$ cat src/rtl/lsu64.sv
// lsu64: MEM-stage load/store initiator for a doubleword-only data memory.
// Loads are extracted from an aligned doubleword and then extended. Sub-doubleword
// stores read the doubleword, merge the new bytes into it, and write it back.
module lsu64 (
    input  logic        clk,
    input  logic        rstn,
    input  logic        req_valid,
    output logic        req_ready,
    input  logic        req_write,
    input  logic [2:0]  req_funct3,
    input  logic [63:0] req_addr,
    input  logic [63:0] req_wdata,
    output logic        resp_valid,
    output logic [63:0] resp_rdata,
    output logic        resp_err,
    output logic [63:0] mem_address,
    output logic        mem_write_enable,
    output logic [63:0] mem_write_data,
    input  logic [63:0] mem_read_data
);

    localparam int unsigned DW = 64;
    localparam int unsigned SHW = 6;

    typedef enum logic [2:0] {
        IDLE     = 3'd0,
        LOAD     = 3'd1,
        RMW_READ = 3'd2,
        WRITE    = 3'd3,
        RESP     = 3'd4
    } state_t;

    state_t state, state_nxt;

    logic [DW-1:0]  addr_q;
    logic [DW-1:0]  wdata_q;
    logic [DW-1:0]  merge_q;
    logic [DW-1:0]  rdata_q;
    logic [2:0]     funct3_q;
    logic           write_q;
    logic           err_q;

    logic           accept_c;
    logic           misalign_c;
    logic           illegal_c;
    logic           req_err_c;
    logic [SHW-1:0] shamt_c;
    logic [DW-1:0]  size_mask_c;
    logic [DW-1:0]  shifted_c;
    logic [DW-1:0]  extended_c;
    logic [DW-1:0]  merged_c;
    logic           sext_c;

    assign accept_c = (state == IDLE) && req_valid;

    // Request checks on the live request, evaluated only for the accept cycle
    always_comb begin
        misalign_c = 1'b0;
        case (req_funct3[1:0])
            2'b01:   misalign_c = req_addr[0];
            2'b10:   misalign_c = (req_addr[1:0] != 2'b00);
            2'b11:   misalign_c = (req_addr[2:0] != 3'b000);
            default: misalign_c = 1'b0;
        endcase
        illegal_c = (req_write && req_funct3[2]) || (req_funct3 == 3'b111);
        req_err_c = misalign_c || illegal_c;
    end

    // Lane shift, size mask, load extraction and store merge
    always_comb begin
        shamt_c   = {addr_q[2:0], 3'b000};
        shifted_c = mem_read_data >> shamt_c;
        sext_c    = ~funct3_q[2];
        case (funct3_q[1:0])
            2'b00: begin
                size_mask_c = 64'h0000_0000_0000_00FF;
                extended_c  = {{56{sext_c & shifted_c[7]}}, shifted_c[7:0]};
            end
            2'b01: begin
                size_mask_c = 64'h0000_0000_0000_FFFF;
                extended_c  = {{48{sext_c & shifted_c[15]}}, shifted_c[15:0]};
            end
            2'b10: begin
                size_mask_c = 64'h0000_0000_FFFF_FFFF;
                extended_c  = {{32{sext_c & shifted_c[31]}}, shifted_c[31:0]};
            end
            default: begin
                size_mask_c = 64'hFFFF_FFFF_FFFF_FFFF;
                extended_c  = shifted_c;
            end
        endcase
        merged_c = (mem_read_data & ~(size_mask_c << shamt_c))
                 | ((wdata_q & size_mask_c) << shamt_c);
    end

    // State register
    always_ff @(posedge clk or negedge rstn) begin
        if (!rstn) begin
            state <= IDLE;
        end else begin
            state <= state_nxt;
        end
    end

    // Next-state logic
    always_comb begin
        state_nxt = state;
        case (state)
            IDLE: begin
                if (req_valid) begin
                    if (req_err_c) begin
                        state_nxt = RESP;
                    end else if (!req_write) begin
                        state_nxt = LOAD;
                    end else if (req_funct3[1:0] == 2'b11) begin
                        state_nxt = WRITE;
                    end else begin
                        state_nxt = RMW_READ;
                    end
                end
            end
            LOAD:     state_nxt = RESP;
            RMW_READ: state_nxt = WRITE;
            WRITE:    state_nxt = RESP;
            RESP:     state_nxt = IDLE;
            default:  state_nxt = IDLE;
        endcase
    end

    // Request latches, load result and merge buffer
    always_ff @(posedge clk or negedge rstn) begin
        if (!rstn) begin
            addr_q   <= '0;
            wdata_q  <= '0;
            merge_q  <= '0;
            rdata_q  <= '0;
            funct3_q <= '0;
            write_q  <= 1'b0;
            err_q    <= 1'b0;
        end else begin
            if (accept_c) begin
                addr_q   <= req_addr;
                wdata_q  <= req_wdata;
                merge_q  <= req_wdata;
                rdata_q  <= '0;
                funct3_q <= req_funct3;
                write_q  <= req_write;
                err_q    <= req_err_c;
            end
            if (state == LOAD) begin
                rdata_q <= extended_c;
            end
            if (state == RMW_READ) begin
                merge_q <= merged_c;
            end
        end
    end

    // Outputs are decodes of the state register and request latches
    always_comb begin
        req_ready        = (state == IDLE);
        resp_valid       = (state == RESP);
        resp_rdata       = (state == RESP && !write_q) ? rdata_q : '0;
        resp_err         = (state == RESP) && err_q;
        mem_address      = (state == IDLE) ? '0 : {addr_q[63:3], 3'b000};
        mem_write_enable = (state == WRITE);
        mem_write_data   = (state == WRITE) ? merge_q : '0;
    end

endmodule
$ cat config.mk
export PLATFORM = ihp-sg13g2
export DESIGN_NAME = lsu64
export DESIGN_NICKNAME = d
export VERILOG_FILES = /design/src/rtl/lsu64.sv
export SDC_FILE = /design/constraint.sdc
export NUM_CORES = 1
export LEC_CHECK = 0
export ABC_CLOCK_PERIOD_IN_PS = 1560
export BUFFER_PORTS_ARGS = -buffer_cell sg13g2_buf_2
export CELL_PAD_IN_SITES_DETAIL_PLACEMENT = 1
export CELL_PAD_IN_SITES_GLOBAL_PLACEMENT = 2
export CORE_ASPECT_RATIO = 0.9
export CORE_MARGIN = 20
export CORE_UTILIZATION = 36
export DETAILED_ROUTE_END_ITERATION = 8
export PLACE_DENSITY = 0.92
export SLEW_MARGIN = 25
export SYNTH_ARGS = -nofsm -noshare
export SYNTH_HDL_FRONTEND = slang
export SYNTH_SLANG_ARGS = --single-unit
$ cat constraint.sdc
create_clock -name clk -period 1.56 [get_ports clk]
set_input_delay 0.156 -clock clk [delete_from_list [all_inputs] [get_ports clk]]
set_output_delay 0.156 -clock clk [all_outputs]
set_load 0.05 [all_outputs]
* Word level (Yosys, flattened, before mapping)
Cells that the tools add are included.
Cells by class: equal/unequal tests 11, shift-type cells 3, mux-type cells 15, bitwise logic cells 8, reductions and logical operators 14
Operator list (number):
- $mux 64 | 7
- $pmux 64 s3 | 2
- $and 64x64->64 | 2
- $shl 64x6->64 | 2
- $not 64->64 | 1
- $or 64x64->64 | 1
- $shr 64x6->64 | 1
- $pmux 3 s3 | 1
- $eq 2x2->1 const B | 3
- $eq 3x2->1 const B | 2
- $eq 3x3->1 const B | 2
- $mux 3 | 2
- $reduce_bool 2->1 | 3
- $eq 2x1->1 const B | 2
- $logic_and 1x1->1 | 4
- $and 1x1->1 | 3
- $eq 3x1->1 const B | 1
- $logic_not 3->1 | 1
- $pmux 1 s3 | 1
- $reduce_bool 3->1 | 1
- $logic_not 2->1 | 1
- $logic_or 1x1->1 | 2
- $mux 2 | 1
- $ne 2x2->1 const B | 1
- other kinds (4) | 4
Storage, ports and cells: register bits after elaboration 264, output and inout bits 196, logic and storage cells 59

* Longest topological paths before layout
Gate-level depths: netlist (run 1).
depth in word-level cells 7, mapped depth 10

* Worst setup path after synthesis (run 1)
Ideal clock, no wire load.
kind register to output, start point register state[1], end point output resp_rdata[10], arrival time 1.219 ns, required time 1.404 ns, slack 0.185 ns, cell stages (with the launch flop) 9, buffers on the path 4, cell sequence dfrbpq_1 > buf_4 > inv_2 > and3_1 > buf_1 > nor2b_1 > buf_2 > buf_2 > and2_1
On the way: word-level cells in the longest chain between the ends 3
Ends and longest elaborated chain:
- start, declared | RTL line 33 | state_t state, state_nxt;
- start signal, assigned | RTL line 101 | state <= state_nxt;
- $eq 3x3->1
- named net resp_valid | RTL line 13 | output logic resp_valid,
- $logic_and 1x1->1 | RTL line 163 | resp_rdata = (state == RESP && !write_q) ? rdata_q : '0;
- $mux 64 | RTL line 163
- end, declared | RTL line 14 | output logic [63:0] resp_rdata,
The timed path passes the listed nets, and every way through them passes these cells.

* Worst setup path after layout (run 1)
start point register addr_q[1], end point register rdata_q[35]
On the way: word-level cells in the longest chain between the ends 4, elaborated cells on any way between the ends 6, those cells by class 1 x shift; 2 x mux; 3 x bitwise
Ends and longest elaborated chain:
- start, declared | RTL line 35 | logic [DW-1:0] addr_q;
- start signal, assigned | RTL line 142 | addr_q <= req_addr;
- $shr 64x6->64 * | RTL line 72 | shifted_c = mem_read_data >> shamt_c;
- $and 1x1->1, on equally long branches | RTL line 85, 77, 81
- $pmux 64 s3 * | RTL line 74 | case (funct3_q[1:0])
- $mux 64 * | RTL line 150 | if (state == LOAD) begin
- end signal, assigned | RTL line 151 | rdata_q <= extended_c;
- end, declared | RTL line 38 | logic [DW-1:0] rdata_q;
Mark *: on every way between the ends. The rest lies on a longest branch, timed or not. A chain may end at the register's enable or synchronous reset.

==> run summary, run 1 <==
first-pass GRT wire length: 150 mm
xor/xnor cell area share of the yosys netlist: 0
wire length on Metal4: 5.88 mm
WL Metal2: 49.9 mm
post-synth top area share: 0.436
Fin. Hold Viols: 0
Setup Viol. Count Final: 0
Worst setup EP type: flip-flop
vias in the first global route: 17500
layout overhead on the synthesized area: 25.4%
Synth Register Bits: 264
largest family of logic cells by synthesized area: simple AND/OR/NAND/NOR gates
share of layout cells above drive strength 1: 0.253
arrival time at the worst endpoint: 1.67 ns
Mapped Cells: 1835
full die area: 107000 µm²
slew at the pin closest to its max-slew limit: 0.575 ns
MaxCap Viol Count: 0
Post-synth top flop: dfrbpq_1
period utilization: 0.986
Cells after DPL: 2352
slowest stage delay, CP: 0.25 ns
required time worst endpoint: 1.69 ns
Yosys cell types: 35
Num CTS Buffers: 42
wire per inst: 44.1 µm
Final ANT Viol Nets: 0
top post-synthesis cells by area: dfrbpq_1 44%, mux2_1 9.0%, and2_1 6.8%, a22oi_1 4.7%, a21oi_1 4.2%
# clock sinks: 264
# nets final: 2611
DRT iter0 DRCs: 1326
Max rail drop VDD: 0.0180 V
Synth Cell Area: 29600 µm²
register area share after synthesis: 0.436
element type at the critical path start: flip-flop
most common cell in the netlist: dfrbpq_1
half-perimeter wire length after placement: 87.8 mm
via-per-instance ratio: 6.98
Metal3 Routed Length: 49.8 mm
fin cells: 2417
post-synthesis simple-gate area fraction: 0.185
compound-cell area share of the yosys netlist: 0.181
diodes inserted: 0
maximum root-to-sink buffer count: 3
via count: 16900
Power Density: 1070 nW/µm²
Hold Path Class: in -> reg
Slowest-stage cell, CP: dfrbpq_2
Setup Slack @ Placement: -0.0743 ns
initial antenna violation count: 0
root buffer cell: buf_16
Die Wd: 342 µm
Slew Limit Fails: 0
Synth warnings: 1
fin crit period: 1.54 ns
status: complete, no violations
Synth area leader: dfrbpq_1
max-slew headroom at the worst pin: 0.771
setup TNS: 0 ns
Tap Count: 0
max-fanout violation count: 0
Initial Util: 0.366
CTS tree: built
Final Skew: 0.00831 ns
syn avg cell area: 16.2 µm²
Clock Latency Late Sink: 0.27 ns
GR Util All Layers: 0.126
critical path, cell by cell: buf_1 > nor2_1 > buf_2 > nand3_1 > nand3_1 > buf_4 > buf_2 > a221oi_1 > a22oi_1
CP Class: reg -> reg
clock slew at reported path FFs: 0.03 ns
Pre-antenna DRT Iters: 6
Tot Pwr: 39.6 mW
grt ovf: 0
mux contribution to synthesized area: 0.113
port buffer count: 391
Routed Wire Length: 107 mm
most frequent cells after synthesis: 264 x dfrbpq_1, 221 x and2_1, 155 x nand2_1
row cnt: 71
largest net degree at the start of global routing: 9
unrepaired setup endpoints after global routing: yes
I/O pin cnt: 395
Chip Height: 312 µm
Peak Freq: 0.650 GHz
worst setup margin: 0.0224 ns
H-tree depth: 3
# DRC: 0
static leakage: 2790 nW
gpl congestion: 0.617
Core ar.: 81000 µm²
worst-path fanout max: 8
-- cell families (layout without fill, tap and decap cells) --
group / count (synthesis) / count (layout)
simple gates: 643 / 643
compound gates: 500 / 500
flops: 264 / 264
buf+inv: 262 / 842
mux: 165 / 165
other cells: 1 / 3
-- path summary, 6_finish.rpt --
path                              startpoint           to  slack, ns  cells past startpoint
worst max-delay path               addr_q[1]  rdata_q[35]       0.02                      9
worst min-delay path            req_addr[47]   addr_q[47]       0.08                      2
max in group asynchronous               rstn  merge_q[30]       0.66                      5
worst min register to register    rdata_q[2]   rdata_q[2]       0.29                      2
worst max register to register     addr_q[1]  rdata_q[35]       0.02                      9
min in group asynchronous               rstn  wdata_q[46]       0.34                      2
-- registers in the layout, indices dropped and copies added, names as in the netlist --
register / cells
state: 3
err_q: 1
addr_q: 64
funct3_q: 3
write_q: 1
merge_q: 64
rdata_q: 64
wdata_q: 64
-- per-stage QoR --
step / hold slack (ns) / util / instance area (µm²)
3_5_place_dp: 0.287 / 0.420 / 34000
3_3_place_gp: 0.284 / 0.420 / 34000
6_report: 0.0759 / 0.459 / 37200
5_1_grt: 0.00984 / 0.459 / 37200
2_1_floorplan: 0.252 / - / 29700
4_1_cts: 0.0156 / 0.451 / 36500
-- final cells by class --
cell class              count  area [µm²]
tie cells                   3        21.8
multi-input cells        1308       14200
repair buffers            764        7590
clock buffers              49        2220
fillers                  5559       43800
inverters                  29         174
flip-flops and latches    264       12900
-- power by group --
part | total, mW | switching (mW) | internal, mW
clock network | 6.76 | 2.19 | 4.56
registers | 15.0 | 1.62 | 13.4
logic | 17.8 | 10.7 | 7.10
total | 39.6 | 14.5 | 25.1
-- per-layer routing --
metal / part of all wire / vias to the layer above / GRT usage
Metal1: - / 7825 / -
Metal4: 0.055 / 64 / 0.00574
Metal3: 0.47 / 802 / 0.214
Metal5: 0.0098 / - / 0.00303
Metal2: 0.47 / 8173 / 0.289
-- worst max-delay path: cells and delay by family (launching register included) --
| kind | cells | cell delay (ns) |
|---|---|---|
| compound gates | 2 | 0.34 |
| buf+inv | 4 | 0.51 |
| flops | 1 | 0.25 |
| simple gates | 3 | 0.30 |
-- cell usage in the layout, fill, tap and decap left out, drive strengths merged --
master,synthesis,final
and3,1,1
nand3,47,47
or3,4,4
nor2,79,79
a21oi,138,138
a221oi,78,78
inv,29,29
a22oi,128,128
or4,1,1
or2,17,17
dfrbpq,264,264
nand4,11,11
nand2,156,156
nand2b,10,10
mux4,17,17
nor2b,75,75
nand3b,4,4
nor3,15,15
o21ai,111,111
mux2,148,148
buf,233,813
a21o,45,45
tielo,1,3
and4,2,2
and2,221,221
-- timing repair --
item,4_1_cts,5_1_grt
setup endpoints to repair,186,214
pin swaps,5,12
hold buffers,0,0
gates resized for setup,49,101
setup buffers,6,10
endpoints found under the hold margin,0,0
cloned,0,0
Power figures use the tool's default switching activity.
==> inputs of run 2 (changes only) <==
ABC_CLOCK_PERIOD_IN_PS = 1800   (was 1560)
CORE_UTILIZATION = 39   (was 36)
PLACE_DENSITY = 0.95   (was 0.92)
clock period = 1.8 ns   (was 1.56 ns; I/O delays follow)
==> run summary, run 2 (synthesis results as in run 1) <==
status: complete, no violations
Fin. Hold Viols: 0
# nets final: 2561
layout overhead on the synthesized area: 20.5%
critical path, cell by cell: buf_2 > nor2_1 > buf_1 > nand3_1 > o21ai_1 > a221oi_1 > o21ai_1
R2R setup slack: 0.08 ns
critical path startpoint: addr_q[1]
worst-path fanout max: 7
Final ANT Viol Nets: 0
grt ovf: 0
root buffer cell: buf_16
initial antenna violation count: 0
Initial Util: 0.397
max-slew headroom at the worst pin: 0.799
half-perimeter wire length after placement: 86.1 mm
Peak Freq: 0.581 GHz
arrival time at the worst endpoint: 1.85 ns
share of layout cells above drive strength 1: 0.214
WL Metal2: 47.9 mm
Core ar.: 74600 µm²
Finished Core Util: 0.479
H-tree depth: 3
via count: 16700
Hold Path Class: in -> reg
Worst setup EP type: flip-flop
period utilization: 0.956
Metal3 Routed Length: 49.3 mm
GR Util All Layers: 0.132
Clock Latency Late Sink: 0.27 ns
Max rail drop VDD: 0.0128 V
fin crit period: 1.72 ns
Num CTS Buffers: 42
DRT iter0 DRCs: 1297
Setup Slack @ Placement: 0.0867 ns
diodes inserted: 0
Final Skew: 0.00777 ns
Routed Wire Length: 105 mm
wire per inst: 44.2 µm
cell mode on critical path: o21ai_1
Slowest-stage cell, CP: nand3_1
clock slew at reported path FFs: 0.03 ns
Slew Limit Fails: 0
worst setup margin: 0.0800 ns
Die Wd: 331 µm
maximum root-to-sink buffer count: 3
# clock sinks: 264
gpl congestion: 0.646
via-per-instance ratio: 7.05
Tap Count: 0
# DRC: 0
Setup Viol. Count Final: 0
unrepaired setup endpoints after global routing: no
required time worst endpoint: 1.93 ns
full die area: 99700 µm²
FF-to-FF Start: addr_q[1]
Power Density: 935 nW/µm²
port buffer count: 391
slowest stage delay, CP: 0.34 ns
hold buffer count at CTS: 0
Pre-antenna DRT Iters: 5
slew at the pin closest to its max-slew limit: 0.504 ns
row cnt: 68
CP Class: reg -> reg
HP Start: req_wdata[31]
vias in the first global route: 17000
Chip Height: 302 µm
largest net degree at the start of global routing: 9
first-pass GRT wire length: 146 mm
CTS tree: built
static leakage: 2440 nW
max-fanout violation count: 0
most frequent cells in the layout: 426 x buf_2, 271 x buf_1, 264 x dfrbpq_1
most common cell after layout, fill and taps aside: buf_2
setup TNS: 0 ns
I/O pin cnt: 395
element type at the critical path start: flip-flop
MaxCap Viol Count: 0
wire length on Metal4: 6.78 mm
## run 2: cell count changes in the layout (fill, tap and decap cells not counted), moves of 3 or more
cell	before	now
and2_1	217	220
and2_2	4	1
buf_1	232	271
buf_2	436	426
buf_4	39	5
buf_8	55	12
dfrbpq_1	257	264
dfrbpq_2	7	0
## run 2: through the flow
step | total power [mW] | std cells | area, µm² | hold slack, ns
floorplan | 22.5 | 1837 | 29700 | 0.262
global placement | 26.4 | 2312 | 33400 | 0.278
detailed placement | 26.9 | 2312 | 33400 | 0.284
CTS | 32.8 | 2361 | 35600 | 0.0509
global route | 34.5 | 2367 | 35700 | 0.0444
finish | 33.4 | 2367 | 35700 | 0.0967
## run 2: cell type report
class	count	area, µm²
fillers	5142	38900
multi-input cells	1308	14200
flip-flops and latches	264	12900
repair buffers	714	6190
clock buffers	49	2220
inverters	29	165
tie cells	3	21.8
## run 2: critical path: cells and delay by family, from the launching register on
kind | cells | cell delay, ns
simple gates | 2 | 0.53
compound gates | 3 | 0.46
buf+inv | 2 | 0.34
flops | 1 | 0.25
## run 2: worst paths after layout
check	to	depth (start not counted)
min reg2reg	err_q	2
max reg2reg	merge_q[53]	7
min	wdata_q[31]	3
min in group asynchronous	merge_q[35]	2
max	merge_q[53]	7
max in group asynchronous	rdata_q[44]	4
## run 2: layer usage
metal,GRT usage,share of wire,vias up
Metal5,0.00135,0.0071,-
Metal4,0.00574,0.065,67
Metal3,0.225,0.47,847
Metal2,0.303,0.46,8048
Metal1,-,-,7729
## run 2: timing repair
item / in CTS / in global routing
pin swaps: 0 / 3
setup buffers: 0 / 6
cloned: 0 / 0
endpoints found under the setup margin: 32 / 125
resized for setup: 3 / 16
## run 2: report_power, final
group | total [mW] | switching, mW | internal [mW]
registers | 13.0 | 1.38 | 11.6
clock network | 5.90 | 1.94 | 3.96
logic | 14.5 | 9.11 | 5.42
